The PDK used here is ASAP7 with modified .lib files: the timing, capacitance and power values were changed, while the .lef, .gds and wire RC files are unchanged. All results below are for the modified .lib, and differ from what the original PDK gives.

===== src/rtl/timer_intc_if.sv =====
// timer_intc_if: CPU/software-facing signal bundle of the timer interrupt collector.
//   irq_src       : raw timer interrupt lines {OVI3..0, CMIB3..0, CMIA3..0}
//   en_wr/en_wdata: enable-register write strobe and data; en_mask reads it back
//   pend_clr_wr/pend_clr_data: software clear of pending/overrun bits
//   pend, ovr     : pending and sticky overrun flags
//   irq_req/irq_vec/irq_ack: request/vector/acknowledge handshake to the CPU
// Modports: master = stimulus/CPU side, slave = timer_intc.
interface timer_intc_if #(
    parameter int unsigned NUM_SRC   = 12,
    parameter int unsigned VEC_WIDTH = 4
);
    logic [NUM_SRC-1:0]   irq_src;
    logic                 en_wr;
    logic [NUM_SRC-1:0]   en_wdata;
    logic [NUM_SRC-1:0]   en_mask;
    logic                 pend_clr_wr;
    logic [NUM_SRC-1:0]   pend_clr_data;
    logic [NUM_SRC-1:0]   pend;
    logic [NUM_SRC-1:0]   ovr;
    logic                 irq_req;
    logic [VEC_WIDTH-1:0] irq_vec;
    logic                 irq_ack;

    modport master (
        output irq_src, en_wr, en_wdata, pend_clr_wr, pend_clr_data, irq_ack,
        input  en_mask, pend, ovr, irq_req, irq_vec
    );

    modport slave (
        input  irq_src, en_wr, en_wdata, pend_clr_wr, pend_clr_data, irq_ack,
        output en_mask, pend, ovr, irq_req, irq_vec
    );
endinterface


===== src/rtl/timer_intc.sv =====
// timer_intc: interrupt collector for the 8-bit timer.
// Latches rising edges of the twelve timer interrupt lines into pending bits,
// flags overruns, masks with a per-source enable and hands one request at a
// time to the CPU through a req/vec/ack handshake (IDLE -> REQ -> GAP).
// Ports:
//   clk : system clock, rising edge
//   rst : asynchronous active-high reset
//   bus : timer_intc_if.slave (irq_src, en_*, pend_clr_*, pend, ovr, irq_*)
// Optional feature: define TIMER_INTC_RR_EN for round-robin arbitration
// starting after the last acknowledged vector; otherwise lowest index wins.
module timer_intc #(
    parameter int unsigned NUM_SRC   = 12,
    parameter int unsigned VEC_WIDTH = 4
) (
    input logic         clk,
    input logic         rst,
    timer_intc_if.slave bus
);
    typedef enum logic [1:0] {IDLE, REQ, GAP} state_t;

    state_t               state, state_n;
    logic [NUM_SRC-1:0]   src_d;
    logic [NUM_SRC-1:0]   edge_v;
    logic [NUM_SRC-1:0]   sw_clr;
    logic [NUM_SRC-1:0]   ack_clr;
    logic [NUM_SRC-1:0]   pend_q, ovr_q, en_q;
    logic [NUM_SRC-1:0]   req_bits;
    logic                 grant_any;
    logic [VEC_WIDTH-1:0] grant_idx;
    logic [VEC_WIDTH-1:0] vec_q;
    logic                 load_vec;
    logic                 ack_fire;

    assign edge_v   = bus.irq_src & ~src_d;
    assign sw_clr   = {NUM_SRC{bus.pend_clr_wr}} & bus.pend_clr_data;
    assign ack_fire = (state == REQ) && bus.irq_ack;
    assign ack_clr  = ack_fire ? (NUM_SRC'(1) << vec_q) : '0;
    assign req_bits = pend_q & en_q;
    assign grant_any = |req_bits;

`ifdef TIMER_INTC_RR_EN
    logic [VEC_WIDTH-1:0] last_q;

    always_ff @(posedge clk or posedge rst) begin
        if (rst)
            last_q <= '0;
        else if (ack_fire)
            last_q <= vec_q;
    end

    // Walk offsets from farthest to nearest so the source right after
    // last_q is written last and therefore has priority.
    always_comb begin
        grant_idx = '0;
        for (int unsigned k = NUM_SRC; k > 0; k--) begin
            int unsigned idx;
            idx = (int unsigned'(last_q) + k) % NUM_SRC;
            if (req_bits[idx])
                grant_idx = VEC_WIDTH'(idx);
        end
    end
`else
    // Descending scan: the lowest set index is written last and wins.
    always_comb begin
        grant_idx = '0;
        for (int unsigned i = NUM_SRC; i > 0; i--) begin
            if (req_bits[i-1])
                grant_idx = VEC_WIDTH'(i - 1);
        end
    end
`endif

    always_ff @(posedge clk or posedge rst) begin
        if (rst) begin
            src_d  <= '0;
            pend_q <= '0;
            ovr_q  <= '0;
            en_q   <= '0;
        end else begin
            src_d  <= bus.irq_src;
            // Set has priority over every clear so no edge is lost.
            pend_q <= edge_v | (pend_q & ~(sw_clr | ack_clr));
            ovr_q  <= (edge_v & pend_q) | (ovr_q & ~sw_clr);
            if (bus.en_wr)
                en_q <= bus.en_wdata;
        end
    end

    always_ff @(posedge clk or posedge rst) begin
        if (rst)
            state <= IDLE;
        else
            state <= state_n;
    end

    always_comb begin
        state_n  = state;
        load_vec = 1'b0;
        case (state)
            IDLE: begin
                if (grant_any) begin
                    state_n  = REQ;
                    load_vec = 1'b1;
                end
            end
            REQ:     if (bus.irq_ack) state_n = GAP;
            GAP:     state_n = IDLE;
            default: state_n = IDLE;
        endcase
    end

    always_ff @(posedge clk or posedge rst) begin
        if (rst)
            vec_q <= '0;
        else if (load_vec)
            vec_q <= grant_idx;
    end

    assign bus.irq_req = (state == REQ);
    assign bus.irq_vec = vec_q;
    assign bus.pend    = pend_q;
    assign bus.ovr     = ovr_q;
    assign bus.en_mask = en_q;
endmodule


===== src/flat_wrapper.sv =====
// flat-port wrapper written by rule: the top's interface ports become plain ports
module timer_intc_flat 
#(
    parameter int unsigned NUM_SRC   = 12,
    parameter int unsigned VEC_WIDTH = 4
)
  (clk, rst, bus_irq_src, bus_en_wr, bus_en_wdata, bus_pend_clr_wr, bus_pend_clr_data, bus_irq_ack, bus_en_mask, bus_pend, bus_ovr, bus_irq_req, bus_irq_vec);
  timer_intc_if #(.NUM_SRC(NUM_SRC), .VEC_WIDTH(VEC_WIDTH)) bus_i ();
  input logic clk;
  input logic rst;
  input wire logic [$bits(bus_i.irq_src)-1:0] bus_irq_src;
  input wire logic [$bits(bus_i.en_wr)-1:0] bus_en_wr;
  input wire logic [$bits(bus_i.en_wdata)-1:0] bus_en_wdata;
  input wire logic [$bits(bus_i.pend_clr_wr)-1:0] bus_pend_clr_wr;
  input wire logic [$bits(bus_i.pend_clr_data)-1:0] bus_pend_clr_data;
  input wire logic [$bits(bus_i.irq_ack)-1:0] bus_irq_ack;
  output wire logic [$bits(bus_i.en_mask)-1:0] bus_en_mask;
  output wire logic [$bits(bus_i.pend)-1:0] bus_pend;
  output wire logic [$bits(bus_i.ovr)-1:0] bus_ovr;
  output wire logic [$bits(bus_i.irq_req)-1:0] bus_irq_req;
  output wire logic [$bits(bus_i.irq_vec)-1:0] bus_irq_vec;
  assign bus_i.irq_src = bus_irq_src;
  assign bus_i.en_wr = bus_en_wr;
  assign bus_i.en_wdata = bus_en_wdata;
  assign bus_i.pend_clr_wr = bus_pend_clr_wr;
  assign bus_i.pend_clr_data = bus_pend_clr_data;
  assign bus_i.irq_ack = bus_irq_ack;
  assign bus_en_mask = bus_i.en_mask;
  assign bus_pend = bus_i.pend;
  assign bus_ovr = bus_i.ovr;
  assign bus_irq_req = bus_i.irq_req;
  assign bus_irq_vec = bus_i.irq_vec;
  timer_intc #(.NUM_SRC(NUM_SRC), .VEC_WIDTH(VEC_WIDTH)) u_core (.clk(clk), .rst(rst), .bus(bus_i));
endmodule

===== config.mk =====
export PLATFORM = asap7
export DESIGN_NAME = timer_intc_flat
export DESIGN_NICKNAME = d
export VERILOG_FILES = /design/src/rtl/timer_intc_if.sv /design/src/rtl/timer_intc.sv /design/src/flat_wrapper.sv
export SDC_FILE = /design/constraint.sdc
export NUM_CORES = 1
export LEC_CHECK = 0
export BUFFER_PORTS_ARGS = -buffer_cell BUFx2_ASAP7_75t_R
export CORE_UTILIZATION = 50
export CORNER = WC
export CTS_BUF_LIST = BUFx8_ASAP7_75t_R
export CTS_CLUSTER_DIAMETER = 50
export DETAILED_ROUTE_END_ITERATION = 8
export PLACE_DENSITY = 0.78
export SKIP_LAST_GASP = 1
export SYNTH_ARGS = -nofsm -noshare
export SYNTH_HDL_FRONTEND = slang
export SYNTH_SLANG_ARGS = --single-unit
export WC_NLDM_LIB_FILES = /design/modified/asap7sc7p5t_AO_RVT_SS_nldm_211120.lib /design/modified/asap7sc7p5t_INVBUF_RVT_SS_nldm_220122.lib /design/modified/asap7sc7p5t_OA_RVT_SS_nldm_211120.lib /design/modified/asap7sc7p5t_SIMPLE_RVT_SS_nldm_211120.lib /design/modified/asap7sc7p5t_SEQ_RVT_SS_nldm_220123.lib

===== constraint.sdc =====
# times in ps, capacitances in fF
create_clock -name clk -period 690 [get_ports clk]
set_input_delay 34.5 -clock clk [delete_from_list [all_inputs] [get_ports clk]]
set_output_delay 34.5 -clock clk [all_outputs]
set_load 0.5 [all_outputs]

===== asap7_excerpts/config.mk =====
# From asap7/config.mk (excerpt)
# The design's config.mk overrides what is set with ?=.
export DONT_USE_CELLS          = *x1p*_ASAP7* *xp*_ASAP7*
export DONT_USE_CELLS          += SDF* ICG*
export MIN_ROUTING_LAYER       ?= M2
export MIN_CLK_ROUTING_LAYER   ?= M4
export MAX_ROUTING_LAYER       ?= M7

===== asap7_excerpts/tech.lef =====
# From asap7/lef/asap7_tech_1x_201209.lef (excerpt)
LAYER M2
  TYPE ROUTING ;
  DIRECTION HORIZONTAL ;
  WIDTH 0.018 ;
  PITCH 0.045 0.036 ;
END M2
LAYER M3
  TYPE ROUTING ;
  DIRECTION VERTICAL ;
  PITCH 0.036 ;
  WIDTH 0.018 ;
END M3
LAYER M4
  TYPE ROUTING ;
  DIRECTION HORIZONTAL ;
  PITCH 0.048 ;
  WIDTH 0.024 ;
END M4
LAYER M5
  TYPE ROUTING ;
  DIRECTION VERTICAL ;
  PITCH 0.048 ;
  WIDTH 0.024 ;
END M5
LAYER M6
  TYPE ROUTING ;
  DIRECTION HORIZONTAL ;
  PITCH 0.064 ;
  WIDTH 0.032 ;
END M6
LAYER M7
  TYPE ROUTING ;
  DIRECTION VERTICAL ;
  PITCH 0.064 ;
  WIDTH 0.032 ;
  TYPE ROUTING ;
  DIRECTION VERTICAL ;
END M7
# From asap7/lef/asap7sc7p5t_28_R_1x_220121a.lef (excerpt)
SITE asap7sc7p5t
  CLASS CORE ;
  SIZE 0.054 BY 0.270 ;
END asap7sc7p5t

===== asap7_excerpts/setRC.tcl =====
# From asap7/setRC.tcl (excerpt)
# Resistance in kohm and capacitance in fF, per um of wire. Final timing uses extracted values instead.
set_layer_rc -layer M2 -resistance 4.62311E-02 -capacitance 1.84542E-01
set_layer_rc -layer M3 -resistance 3.63251E-02 -capacitance 1.53955E-01
set_layer_rc -layer M4 -resistance 2.03083E-02 -capacitance 1.89434E-01
set_layer_rc -layer M5 -resistance 1.93005E-02 -capacitance 1.71593E-01
set_layer_rc -layer M6 -resistance 1.18619E-02 -capacitance 1.76146E-01
set_layer_rc -layer M7 -resistance 1.25311E-02 -capacitance 1.47030E-01
set_wire_rc -signal -resistance 3.23151E-02 -capacitance 1.73323E-01
set_wire_rc -clock -resistance 5.13971E-02 -capacitance 1.44549E-01

===== asap7_excerpts/modified/cells.lib =====
/* Modified .lib (not the original ASAP7 values) */
/* An excerpt, not the whole library; the values are the modified ones that the flow read. It holds,
   for a selection of cell families, the type with the most total area after synthesis of the first
   run. Some cells of the worst setup path after synthesis of the first run are included. Delay
   tables are given for some arcs of that path, cut to the rows and columns near its slews and
   loads. Where several tables fit an arc's edges, the slowest sets its delay; tables that set no
   delay on this path are left out. Further tables are examples, with their first few index points
   only. Units and nominal conditions, the same in each file, are given once. Other cells,
   attributes and tables are omitted. */
/* /design/modified/asap7sc7p5t_AO_RVT_SS_nldm_211120.lib (modified) */
library (asap7sc7p5t_AO_RVT_SS_nldm_211120) {
  delay_model : table_lookup;
  capacitive_load_unit (1,ff);
  leakage_power_unit : "1pW";
  time_unit : "1ps";
  voltage_unit : "1V";
  nom_voltage : 0.63;
  lu_table_template (delay_template_7x7_x1) {
    variable_1 : input_net_transition;
    variable_2 : total_output_net_capacitance;
  }
  power_lut_template (power_template_7x7_x1) {
    variable_1 : input_transition_time;
    variable_2 : total_output_net_capacitance;
  }
  cell (AO32x1_ASAP7_75t_R) {
    area : 0.11664;
    leakage_power () {
      value : 1378.29;
    }
    pin (Y) {
      direction : output;
      function : "(A1 * A2 * A3) + (B1 * B2)";
      max_capacitance : 46.08;
      timing () {
        related_pin : "B1";
        timing_sense : positive_unate;
        timing_type : combinational;
        when : "(A1 * A2 * !A3 * B2)";
        cell_rise (delay_template_7x7_x1) {
          index_1 ("80, 160");
          index_2 ("0.72, 1.44");
          values ( \
            "70.8964, 79.1604", \
            "89.771, 98.5061" \
          );
        }
      }
      internal_power () {
        related_pin : "B2";
        when : "(!A1 * !A2 * !A3 * B1)";
        rise_power (power_template_7x7_x1) {
          index_1 ("5, 10");
          index_2 ("0.72, 1.44");
          values ( \
            "0.0797556, 0.0822166", \
            "0.0783962, 0.0809596" \
          );
        }
      }
    }
    pin (A1) {
      direction : input;
      capacitance : 0.471648;
    }
    pin (A2) {
      direction : input;
      capacitance : 0.386683;
    }
    pin (A3) {
      direction : input;
      capacitance : 0.435466;
    }
    pin (B1) {
      direction : input;
      capacitance : 0.419546;
    }
    pin (B2) {
      direction : input;
      capacitance : 0.376825;
    }
  }
}
/* /design/modified/asap7sc7p5t_INVBUF_RVT_SS_nldm_220122.lib (modified) */
library (asap7sc7p5t_INVBUF_RVT_SS_nldm_211120) {
  lu_table_template (delay_template_7x7_x1) {
    variable_1 : input_net_transition;
    variable_2 : total_output_net_capacitance;
  }
  cell (BUFx2_ASAP7_75t_R) {
    area : 0.0729;
    leakage_power () {
      value : 1603.02;
    }
    pin (Y) {
      direction : output;
      function : "A";
      max_capacitance : 92.16;
      timing () {
        related_pin : "A";
        timing_sense : positive_unate;
        timing_type : combinational;
        cell_rise (delay_template_7x7_x1) {
          index_1 ("20, 40");
          index_2 ("1.44, 2.88");
          values ( \
            "52.0208, 61.1965", \
            "63.8615, 73.0729" \
          );
        }
      }
    }
    pin (A) {
      direction : input;
      capacitance : 0.531825;
    }
  }
  cell (INVx1_ASAP7_75t_R) {
    area : 0.04374;
    leakage_power () {
      value : 678.872;
    }
    pin (Y) {
      direction : output;
      function : "!A";
      max_capacitance : 46.08;
      timing () {
        related_pin : "A";
        timing_sense : negative_unate;
        timing_type : combinational;
        cell_rise (delay_template_7x7_x1) {
          index_1 ("5, 10");
          index_2 ("0.72, 1.44, 2.88");
          values ( \
            "11.7245, 17.2555, 28.1769", \
            "13.8125, 19.3816, 30.3155" \
          );
        }
      }
    }
    pin (A) {
      direction : input;
      capacitance : 0.677156;
    }
  }
}
/* /design/modified/asap7sc7p5t_OA_RVT_SS_nldm_211120.lib (modified) */
library (asap7sc7p5t_OA_RVT_SS_nldm_211120) {
  lu_table_template (delay_template_7x7_x1) {
    variable_1 : input_net_transition;
    variable_2 : total_output_net_capacitance;
  }
  cell (OA21x2_ASAP7_75t_R) {
    area : 0.10206;
    leakage_power () {
      value : 2445.77;
    }
    pin (Y) {
      direction : output;
      function : "(A1 * B) + (A2 * B)";
      max_capacitance : 92.16;
    }
    pin (A1) {
      direction : input;
      capacitance : 0.605346;
    }
    pin (A2) {
      direction : input;
      capacitance : 0.64065;
    }
    pin (B) {
      direction : input;
      capacitance : 0.627297;
    }
  }
  cell (OAI22x1_ASAP7_75t_R) {
    area : 0.1458;
    pin (Y) {
      direction : output;
      function : "(!A1 * !A2) + (!B1 * !B2)";
      max_capacitance : 46.08;
      timing () {
        related_pin : "B2";
        timing_sense : negative_unate;
        timing_type : combinational;
        when : "(A1 * !A2 * !B1)";
        cell_fall (delay_template_7x7_x1) {
          index_1 ("40, 80, 160");
          index_2 ("0.72, 1.44, 2.88");
          values ( \
            "32.4141, 38.5499, 49.4125", \
            "41.6328, 49.3162, 62.3996", \
            "53.9922, 64.3943, 81.4218" \
          );
        }
      }
    }
    pin (A1) {
      direction : input;
      capacitance : 1.16392;
    }
    pin (A2) {
      direction : input;
      capacitance : 1.32725;
    }
    pin (B1) {
      direction : input;
      capacitance : 1.06221;
    }
    pin (B2) {
      direction : input;
      capacitance : 1.22539;
    }
  }
}
/* /design/modified/asap7sc7p5t_SIMPLE_RVT_SS_nldm_211120.lib (modified) */
library (asap7sc7p5t_SIMPLE_RVT_SS_nldm_211120) {
  lu_table_template (delay_template_7x7_x1) {
    variable_1 : input_net_transition;
    variable_2 : total_output_net_capacitance;
  }
  power_lut_template (power_template_7x7_x1) {
    variable_1 : input_transition_time;
    variable_2 : total_output_net_capacitance;
  }
  cell (AND2x2_ASAP7_75t_R) {
    area : 0.08748;
    leakage_power () {
      value : 2100.37;
    }
    pin (Y) {
      direction : output;
      function : "(A * B)";
      max_capacitance : 92.16;
      timing () {
        related_pin : "A";
        timing_sense : positive_unate;
        timing_type : combinational;
        cell_rise (delay_template_7x7_x1) {
          index_1 ("5, 10");
          index_2 ("1.44, 2.88, 5.76");
          values ( \
            "37.3977, 44.8964, 58.1038", \
            "39.2823, 46.7772, 59.9939" \
          );
        }
      }
    }
    pin (A) {
      direction : input;
      capacitance : 0.434071;
    }
    pin (B) {
      direction : input;
      capacitance : 0.475676;
    }
  }
  cell (NAND2x1_ASAP7_75t_R) {
    area : 0.08748;
    leakage_power () {
      value : 999.502;
    }
    pin (Y) {
      direction : output;
      function : "(!A) + (!B)";
      max_capacitance : 46.08;
      timing () {
        related_pin : "A";
        timing_sense : negative_unate;
        timing_type : combinational;
        cell_rise (delay_template_7x7_x1) {
          index_1 ("5, 10");
          index_2 ("0.72, 1.44, 2.88");
          values ( \
            "28.3809, 37.38, 54.9992", \
            "31.4983, 40.5747, 58.267" \
          );
        }
      }
      internal_power () {
        related_pin : "B";
        rise_power (power_template_7x7_x1) {
          index_1 ("5, 10, 20");
          index_2 ("0.72, 1.44, 2.88");
          values ( \
            "0.230703, 0.237919, 0.243168", \
            "0.221228, 0.230263, 0.236521", \
            "0.21387, 0.218744, 0.227867" \
          );
        }
      }
    }
    pin (A) {
      direction : input;
      capacitance : 1.14687;
    }
    pin (B) {
      direction : input;
      capacitance : 1.14631;
    }
  }
  cell (NOR2x1_ASAP7_75t_R) {
    area : 0.08748;
    leakage_power () {
      value : 1284.9;
    }
    pin (Y) {
      direction : output;
      function : "(!A * !B)";
      max_capacitance : 46.08;
      timing () {
        related_pin : "A";
        timing_sense : negative_unate;
        timing_type : combinational;
        cell_rise (delay_template_7x7_x1) {
          index_1 ("5, 10");
          index_2 ("0.72, 1.44");
          values ( \
            "17.8492, 23.8013", \
            "19.9383, 25.9346" \
          );
        }
      }
    }
    pin (A) {
      direction : input;
      capacitance : 1.04363;
    }
    pin (B) {
      direction : input;
      capacitance : 1.06078;
    }
  }
  cell (OR4x1_ASAP7_75t_R) {
    area : 0.10206;
    leakage_power () {
      value : 908.996;
    }
    pin (Y) {
      direction : output;
      function : "(A) + (B) + (C) + (D)";
      max_capacitance : 46.08;
    }
    pin (A) {
      direction : input;
      capacitance : 0.614927;
    }
    pin (B) {
      direction : input;
      capacitance : 0.565967;
    }
    pin (C) {
      direction : input;
      capacitance : 0.561497;
    }
    pin (D) {
      direction : input;
      capacitance : 0.58269;
    }
  }
  cell (OR5x1_ASAP7_75t_R) {
    area : 0.11664;
    pin (Y) {
      direction : output;
      function : "(A) + (B) + (C) + (D) + (E)";
      max_capacitance : 46.08;
      timing () {
        related_pin : "E";
        timing_sense : positive_unate;
        timing_type : combinational;
        cell_fall (delay_template_7x7_x1) {
          index_1 ("20, 40, 80, 160");
          index_2 ("2.88, 5.76, 11.52");
          values ( \
            "121.402, 145.255, 186.069", \
            "125.506, 149.33, 190.166", \
            "132.242, 156.111, 196.997", \
            "141.343, 165.788, 207.041" \
          );
        }
      }
    }
    pin (A) {
      direction : input;
      capacitance : 0.536194;
    }
    pin (B) {
      direction : input;
      capacitance : 0.48256;
    }
    pin (C) {
      direction : input;
      capacitance : 0.480845;
    }
    pin (D) {
      direction : input;
      capacitance : 0.482266;
    }
    pin (E) {
      direction : input;
      capacitance : 0.523554;
    }
  }
  cell (TIEHIx1_ASAP7_75t_R) {
    area : 0.04374;
    leakage_power () {
      value : 0.789964;
    }
    pin (H) {
      direction : output;
      function : "1";
    }
  }
}
/* /design/modified/asap7sc7p5t_SEQ_RVT_SS_nldm_220123.lib (modified) */
library (asap7sc7p5t_SEQ_RVT_SS_nldm_220123) {
  lu_table_template (delay_template_7x7) {
    variable_1 : input_net_transition;
    variable_2 : total_output_net_capacitance;
  }
  power_lut_template (passive_power_template_7x1) {
    variable_1 : input_transition_time;
  }
  cell (DFFASRHQNx1_ASAP7_75t_R) {
    area : 0.37908;
    leakage_power () {
      value : 2042.24;
    }
    pin (QN) {
      direction : output;
      function : "IQN";
      max_capacitance : 46.08;
      timing () {
        related_pin : "CLK";
        timing_sense : non_unate;
        timing_type : rising_edge;
        cell_rise (delay_template_7x7) {
          index_1 ("5, 10");
          index_2 ("1.44, 2.88");
          values ( \
            "157.059, 182.406", \
            "160.549, 185.889" \
          );
        }
      }
    }
    pin (CLK) {
      direction : input;
      capacitance : 0.47304;
      internal_power () {
        when : "(!D * !RESETN * !SETN * !QN)";
        rise_power (passive_power_template_7x1) {
          index_1 ("5, 10");
          values ( \
            "0.180428, 0.179092" \
          );
        }
      }
    }
    pin (D) {
      direction : input;
      capacitance : 0.575314;
    }
    pin (RESETN) {
      direction : input;
      capacitance : 0.767387;
    }
    pin (SETN) {
      direction : input;
      capacitance : 1.11879;
    }
    ff (IQN,IQNN) {
      clear : "!SETN";
      clocked_on : "CLK";
      next_state : "!D";
      preset : "!RESETN";
    }
  }
}

(results with the modified .lib)
# The excerpt's cells in the synthesized netlist of the first run
[synth_cell_usage]
columns = ["cell", "n", "area_um2"]
rows = [
  ["DFFASRHQNx1", 54, 20.470],
  ["AO32x1", 24, 2.799],
  ["NAND2x1", 32, 2.799],
  ["INVx1", 56, 2.449],
  ["BUFx2", 27, 1.968],
  ["OA21x2", 12, 1.225],
  ["OAI22x1", 4, 0.583],
  ["AND2x2", 5, 0.437],
  ["NOR2x1", 5, 0.437],
  ["OR4x1", 4, 0.408],
  ["OR5x1", 1, 0.117],
  ["TIEHIx1", 1, 0.044],
  ["types not in the excerpt (16)", 31, 3.485],
  ["total", 256, 37.223],
]

# Slew, load and delay along the worst setup path after synthesis of the first run
# OpenSTA, ideal clock, no wires.
[synth_path_start]
path_type = "register to register"
launch_clk_at_ps = 0.0
[synth_path_arcs]
columns = ["cell", "arc", "edge_in_out", "in_slew_ps", "output_load_fF", "arc_delay_ps"]
rows = [
  ["DFFASRHQNx1", "CLK->QN", "rise->rise", 0.0, 2.46, 171.6],
  ["OAI22x1", "B2->Y", "rise->fall", 105.7, 2.34, 63.1],
  ["OR5x1", "E->Y", "fall->fall", 76.6, 3.25, 134.7],
  ["OAI21x1", "A1->Y", "fall->rise", 69.8, 2.28, 67.6],
  ["AO32x1", "B1->Y", "rise->rise", 87.6, 0.53, 70.5],
  ["BUFx2", "A->Y", "rise->rise", 28.4, 0.58, 51.5],
]
[synth_path_end]
arrival_time_ps = 559.0
required_time_ps = 622.4
slack_ps = 63.4

(results with the modified .lib)
==> impl_results.md, run 1 <==
- Status: complete, no violations
- Post-synthesis sequential area ratio: 55.0%
- Die area: 113 µm²
- Dpl hpwl: 616 µm
- Area delta synth->final: 38.0%
- Clock latency on the worst-skew pair: 130 ps
- Vias/cell: 6.09
- Tmin final: between 600 and 700 ps
- Synth warn: 1
- Die Ht: between 10 and 15 µm
- First-pass GRT wire length: between 1 and 1.5 mm
- Mapped Cells: 256
- Antenna Nets Post-Route: 0
- GR Overflow Total: 0
- Fmax: 1610 MHz
- WP data arrival: 701 ps
- Crit Path Max Fanout: 4
- Slew @ Worst Pin: 241 ps
- Avg Inst Size Synth: around 0.15 µm²
- Most frequent cell after synthesis: INVx1
- Main synth FF type: DFFASRHQNx1
- Critical path launch point type: flop
- Worst Setup End Kind: flop
- Post-CTS setup buffer count: 0
- Worst EP required: 769 ps
- Register bit total from synthesis: 54
- Reg-to-Reg End: u_core.bus.irq_vec[0]
- PortBufs: 81
- FILL cells: 392
- Final Hold Vio Count: 0
- Clock buffer depth: 2
- TritonCTS Sinks: 54
- Fraction of layout cells with a size suffix above 1: 42.3%
- Final setup fails: 0
- Clk slew on worst S/H paths: 47 ps
- CTS tree: done
- Fin Setup TNS: 0 ps
- Final nets: 481
- Largest net degree at the start of global routing: 43
- Share of the synthesized area in the top cell type: 55.0%
- Placer congestion estimate: 0.561
- Vias in the first global route: 3,019
- Per-cell routed wire length: 1.69 µm
- 1st-iter DRT viols: 53
- Total GRT Usage: 9.53%
- Ant. Diodes: 0
- CTS buffer count: 5
- HP Class: input pin to flop
- Initial cell density of the core: between 50% and 60%
- Ys async rst share: 100%
- Vias: 3,055
- Core area: 71.9 µm²
- Drt drc: 0
- Pwr per Cell Area: just under 4000 nW/µm²
- Root Buffer: BUFx8
- VDD IR-drop max: 1.54 mV
- Max Slew Vio Count: 0
- Hold path startpoint: bus_pend_clr_data[11]
- Maxcap violations: 0
- Final Cycle Share: 90.1%
- I/O pin count: 82
- RSZ-0062 raised after global routing: false
- Hold Path End: u_core.bus.ovr[11]
- Worst reg-to-reg setup slack: approximately 70 ps
- Synth cell count leaders: 56 x INVx1, 54 x DFFASRHQNx1, 32 x NAND2x1, 27 x BUFx2, 24 x AO32x1
- Die Width: ~11 µm
- Post-synth cell types: 28
- Hold depth: 4
- First-pass iteration count of the detailed router: 2
- CTS-repair resized insts: 0
- Worst Clk Skew: 6.32 ps
- Post-detailed-routing wire length: about 850 µm
- Crit path kind: flop to flop
- Worst Reg-to-Reg Cells: 4
- Total power draw: 200 µW
- R2r startpoint: u_core.bus.en_mask[1]
- H-tree levels: 2
- Cell area after synthesis: 37.2 µm²
- P_leak: 328 nW
- Relative slew margins: 24.8%
- Largest area contributor in the netlist: DFFASRHQNx1
- Area contributors post-synth: DFFASRHQNx1 55%, AO32x1 7.5%, NAND2x1 7.5%
- Rows: 31
[how the worst max path moves through the flow]
stage                          startpoint                     to  slack [ps]  depth (start not counted)
floorplan           u_core.bus.en_mask[2]  u_core.bus.irq_vec[1]          63                          5
global placement    u_core.bus.en_mask[2]  u_core.bus.irq_vec[0]          92                          4
detailed placement     u_core.bus.pend[2]  u_core.bus.irq_vec[0]          81                          4
CTS                 u_core.bus.en_mask[1]  u_core.bus.irq_vec[0]          74                          4
global route        u_core.bus.en_mask[1]  u_core.bus.irq_vec[0]          50                          4
finish              u_core.bus.en_mask[1]  u_core.bus.irq_vec[0]          68                          4
[routing by layer]
| metal | up-vias | wire length, µm | track usage (%) |
|---|---|---|---|
| M3 | 236 | 443 | 21.3 |
| M1 | 1144 | - | - |
| M2 | 1626 | 267 | 18.8 |
| M7 | - | 0 | 0 |
| M4 | 49 | 98 | 3.16 |
| M6 | 0 | 0 | 0 |
| M5 | 0 | 39 | 2.94 |
[cell usage in the layout, fill, tap and decap left out, drive strengths merged]
cell type / instances
AND2: 5
AND3: 1
AND4: 1
AND5: 2
AO21: 6
AO22: 1
AO221: 2
AO222: 1
AO32: 24
AOI22: 2
BUF: 157
DFFASRHQN: 54
INV: 59
NAND2: 32
NOR2: 5
NOR3: 1
OA21: 12
OA211: 3
OA22: 1
OA33: 1
OAI21: 3
OAI22: 4
OR2: 4
OR4: 4
OR5: 1
TIEHI: 54
[cell type report]
type | instances | area [µm²] | share of cell area, %
flip-flops and latches | 54 | 20.5 | 39.9
multi-input cells | 116 | 12.1 | 23.6
repair buffers | 152 | 11.1 | 21.6
inverters | 57 | 2.54 | 4.94
tie cells | 54 | 2.36 | 4.60
well taps | 62 | 1.81 | 3.52
clock buffers | 5 | 0.875 | 1.70
clock inverters | 2 | 0.0875 | 0.170
[report_power, final]
| part | switching [mW] | internal [mW] | leakage (nW) |
|---|---|---|---|
| combinational | 0.0351 | 0.0396 | 245 |
| sequential | 0.0109 | 0.0648 | 68.4 |
| clock | 0.0228 | 0.0260 | 14.7 |
[worst max-delay path, cell delays in order (launching register included)]
cell and delay [ps]:
DFFASRHQNx1 202, NOR2x1 80, OR5x1 137, OAI21x1 76, AO32x1 76
[sequential cells by signal, summed over array words and instances (netlist names)]
register / cells
u_core.bus.en_mask: 12
u_core.bus.ovr: 12
u_core.bus.pend: 12
u_core.src_d: 12
u_core.bus.irq_vec: 4
u_core.state: 2
[through the flow]
stage / area, µm² / setup slack (ps) / hold slack [ps] / util, % / cells
2_1_floorplan: 39.5 / 63.4 / -0.951 / - / 309
3_3_place_gp: 45.4 / 92.2 / 53.9 / 63.1 / 426
3_5_place_dp: 45.4 / 81.0 / 54.0 / 63.1 / 426
4_1_cts: 51.4 / 74.5 / 0.0575 / 71.5 / 502
5_1_grt: 51.4 / 49.8 / 2.30 / 71.5 / 502
6_report: 51.4 / 68.3 / 0.545 / 71.5 / 502
[logic make-up (layout without fill, tap and decap cells)]
logic type / Yosys count / count (layout) / share of synthesized area [%]
AO/OA/AOI/OAI: 60 / 60 / 18.8
buffers and inverters: 85 / 216 / 12.3
AND/OR/NAND/NOR: 56 / 56 / 13.8
other: 1 / 54 / 0.118
flip-flops: 54 / 54 / 55.0
[timing repair]
item / in CTS / in global routing
endpoints found under the setup margin: 0 / 0
hold buffers: 69 / 0
endpoints found under the hold margin: 91 / 0
(Power assumes the default switching activity.)
==> run 2, diff against run 1 <==
--- a/config.mk
+++ b/config.mk
@@ -5,13 +5,14 @@
 export SDC_FILE = /design/constraint.sdc
 export NUM_CORES = 1
 export LEC_CHECK = 0
+export ABC_AREA = 1
 export BUFFER_PORTS_ARGS = -buffer_cell BUFx2_ASAP7_75t_R
 export CORE_UTILIZATION = 50
 export CORNER = WC
 export CTS_BUF_LIST = BUFx8_ASAP7_75t_R
 export CTS_CLUSTER_DIAMETER = 50
 export DETAILED_ROUTE_END_ITERATION = 8
-export PLACE_DENSITY = 0.78
+export PLACE_DENSITY = 0.77
 export SKIP_LAST_GASP = 1
 export SYNTH_ARGS = -nofsm -noshare
 export SYNTH_HDL_FRONTEND = slang
(results with the modified .lib)
==> run 2 against run 1 <==
  * Cell area grew 7.6%
  * Maximum frequency shrank 3.4%
  * Combinational power grew 16%
  * Clock skew grew 0.44 ps
  * Critical path type unchanged
  * Highest routed layer unchanged
==> impl_results.md, run 2 <==
- Worst slack at placement: 52.9 ps (-28.0 ps)
- Post-detailed-routing wire length: 825 µm (-2.7%)
- CTS tree: done
- Worst Setup End Kind: flop
- Mapped Cells: 282 (+10%)
- Slew @ Worst Pin: 245 ps (+4.41 ps)
- Post-synthesis compound-gate area fraction: 14.3% (-4.5 points)
- PortBufs: 81 (unchanged)
- Total GRT Usage: 9.38% (-0.15 points)
- Final Cycle Share: 93.2% (+3.1 points)
- Root Buffer: BUFx8
- Post-Place Cell Area: 48.2 µm² (+6.2%)
- CTS buffer count: 5 (unchanged)
- Worst reg-to-reg setup slack: 47 ps (-22 ps)
- Rows: 32 (+3.2%)
- Tmin final: 643 ps (+21.6 ps)
- Final core occ: 73.6% (+2.1 points)
- Hold_buf cts: 83 (+20%)
- Die area: 115 µm² (+1.8%)
- Register bit total from synthesis: 54 (unchanged)
- 1st-iter DRT viols: 44 (-17%)
- Share of the synthesized area in the top cell type: 53.8% (-1.2 points)
- GR Overflow Total: 0 (unchanged)
- Avg Inst Size Synth: 0.135 µm² (-7.2%)
- Die Ht: 10.7 µm (+0.91%)
- Synth cell count leaders: 82 x INVx1, 54 x DFFASRHQNx1, 39 x NOR2x1, 17 x AND2x2, 14 x AO21x1
- Per-cell routed wire length: 1.44 µm (-15%)
- RSZ-0062 raised after global routing: false
- Drt drc: 0 (unchanged)
- Clock buffer depth: 2 (unchanged)
- First-pass GRT wire length: 1.35 mm (-0.95%)
- Fmax: 1550 MHz (-3.4%)
- Worst EP required: 778 ps (+9 ps)
- First-pass iteration count of the detailed router: 4 (+2)
- Placer congestion estimate: 0.548 (-2.3%)
- Dpl hpwl: 603 µm (-2.1%)
- Commonest non-fill, non-tap cell in the layout: BUFx2
- CTS-repair resized insts: 0 (unchanged)
- Vias/cell: 5.46 (-10%)
- Design area: 55.3 µm² (+7.6%)
- Main synth FF type: DFFASRHQNx1
- Area contributors post-synth: DFFASRHQNx1 54%, INVx1 9.4%, NOR2x1 9.0%
- TritonCTS Sinks: 54 (unchanged)
- Largest area contributor in the netlist: DFFASRHQNx1
- WP data arrival: 731 ps (+30 ps)
- HP Class: input pin to flop
- Largest net degree at the start of global routing: 44 (+2.3%)
- Simple-gate portion of the synthesized area: 20.0% (+6.2 points)
- Post-synthesis sequential area ratio: 53.8% (-1.2 points)
- Clock latency on the worst-skew pair: 131 ps (about the same)
- Most frequent cell after synthesis: INVx1
- Crit Path Max Fanout: 5 (+1)
- P_leak: 383 nW (+17%)
- I/O pin count: 82 (unchanged)
- Relative slew margins: 23.4% (-1.4 points)
- Critical path launch point type: flop
- Post-CTS setup buffer count: 0 (unchanged)
- H-tree levels: 2 (unchanged)
- Max Slew Vio Count: 0 (unchanged)
- Antenna Nets Post-Route: 0 (unchanged)
- Final nets: 549 (+14%)
- Pwr per Cell Area: 3800 nW/µm² (-2.1%)
- Ant. Diodes: 0 (unchanged)
- Adder-cell share of the synthesized area: 0% (unchanged)
- Final setup fails: 0 (unchanged)
- Crit path kind: flop to flop
- Post-synthesis xor/xnor area fraction: 0% (unchanged)
- Setup ws final: 46.7 ps (-21.6 ps)
- Worst Clk Skew: 6.76 ps (+0.445 ps)
- Clk slew on worst S/H paths: 49 ps (+2 ps)
- Status: complete, no violations
- Post-synth cell types: 22 (-21%)
- Synth warn: 1 (unchanged)
- Area delta synth->final: 45.2%
- Final Hold Vio Count: 0 (unchanged)
- Largest family of logic cells by synthesized area: simple AND/OR/NAND/NOR gates
- Fraction of layout cells with a size suffix above 1: 42.2% (about the same)
- Maxcap violations: 0 (unchanged)
- VDD IR-drop max: 1.38 mV (-11%)
- Cell area after synthesis: 38.1 µm² (+2.3%)
- Core area: 75.1 µm² (+4.5%)
- Fin Setup TNS: 0 ps (unchanged)
- Vias: 3,127 (+2.4%)
- Die Width: 10.7 µm (+0.91%)
- Vias in the first global route: 3,084 (+2.2%)
- Initial cell density of the core: 50.7% (-1.1 points)
- Ys async rst share: 100% (unchanged)
- Commonest cells after routing, fill and taps aside: 174 x BUFx2, 83 x INVx1, 54 x DFFASRHQNx1, 54 x TIEHIx1, 39 x NOR2x1
## run 2: cell count changes after synthesis, sizes merged, moves of 12 or more
cell / before / now
INV: 57 / 85
BUF: 28 / 8
AND2: 5 / 17
AO32: 24 / 3
AND3: 1 / 15
NOR2: 5 / 40
OA21: 12 / 0
NAND2: 32 / 13
## run 2: path summary, 6_finish.rpt
kind	startpoint	to	cells after the start
min	bus_pend_clr_data[10]	u_core.bus.ovr[10]	5
max in group asynchronous	rst	u_core.src_d[0]	5
max reg2reg	u_core.bus.pend[0]	u_core.bus.irq_vec[1]	8
min in group asynchronous	rst	u_core.bus.ovr[10]	4
min reg2reg	u_core.bus.ovr[4]	u_core.bus.ovr[4]	3
max	u_core.bus.pend[0]	u_core.bus.irq_vec[1]	8
## run 2: final cells by class
cell class	instances	area (µm²)
clock buffers	5	0.875
clock inverters	3	0.160
fillers	393	19.8
inverters	85	3.79
multi-input cells	134	13.1
flip-flops and latches	54	20.5
well taps	64	1.87
tie cells	54	2.36
repair buffers	174	12.7
## run 2: metrics by stage
| step | hold slack [ps] | total power [mW] | instances |
|---|---|---|---|
| after floorplan | -0.951 | 0.128 | 335 |
| after CTS | 0.177 | 0.211 | 573 |
| after global routing | 8.37 | 0.219 | 573 |
| after detailed placement | 51.1 | 0.154 | 482 |
| after global placement | 51.1 | 0.153 | 482 |
| final | 0.947 | 0.210 | 573 |
## run 2: report_power, final
group          leakage [nW]  internal (mW)  switching, mW
logic                   300         0.0434         0.0431
clock network          15.7         0.0264         0.0240
registers              67.0         0.0642        0.00893
## run 2: critical path: stages (launching register included)
cell and delay, ps:
DFFASRHQNx1 208, NOR2x1 58, NOR2x1 46, AND2x2 56, AND2x2 44, AO21x2 70, INVx2 28, AND3x1 53
AO21x2 36
## run 2: routing by layer
layer  wire (µm)  GRT usage (%)
M2           274           19.3
M3           422           20.1
M4            94           3.57
M5            34           2.81
M6             0              0
M7             0              0
## run 2: kinds of logic after synthesis
family,count (synthesis)
buffers and inverters,93
AND/OR/NAND/NOR,86
flip-flops,54
AO/OA/AOI/OAI,48
other,1
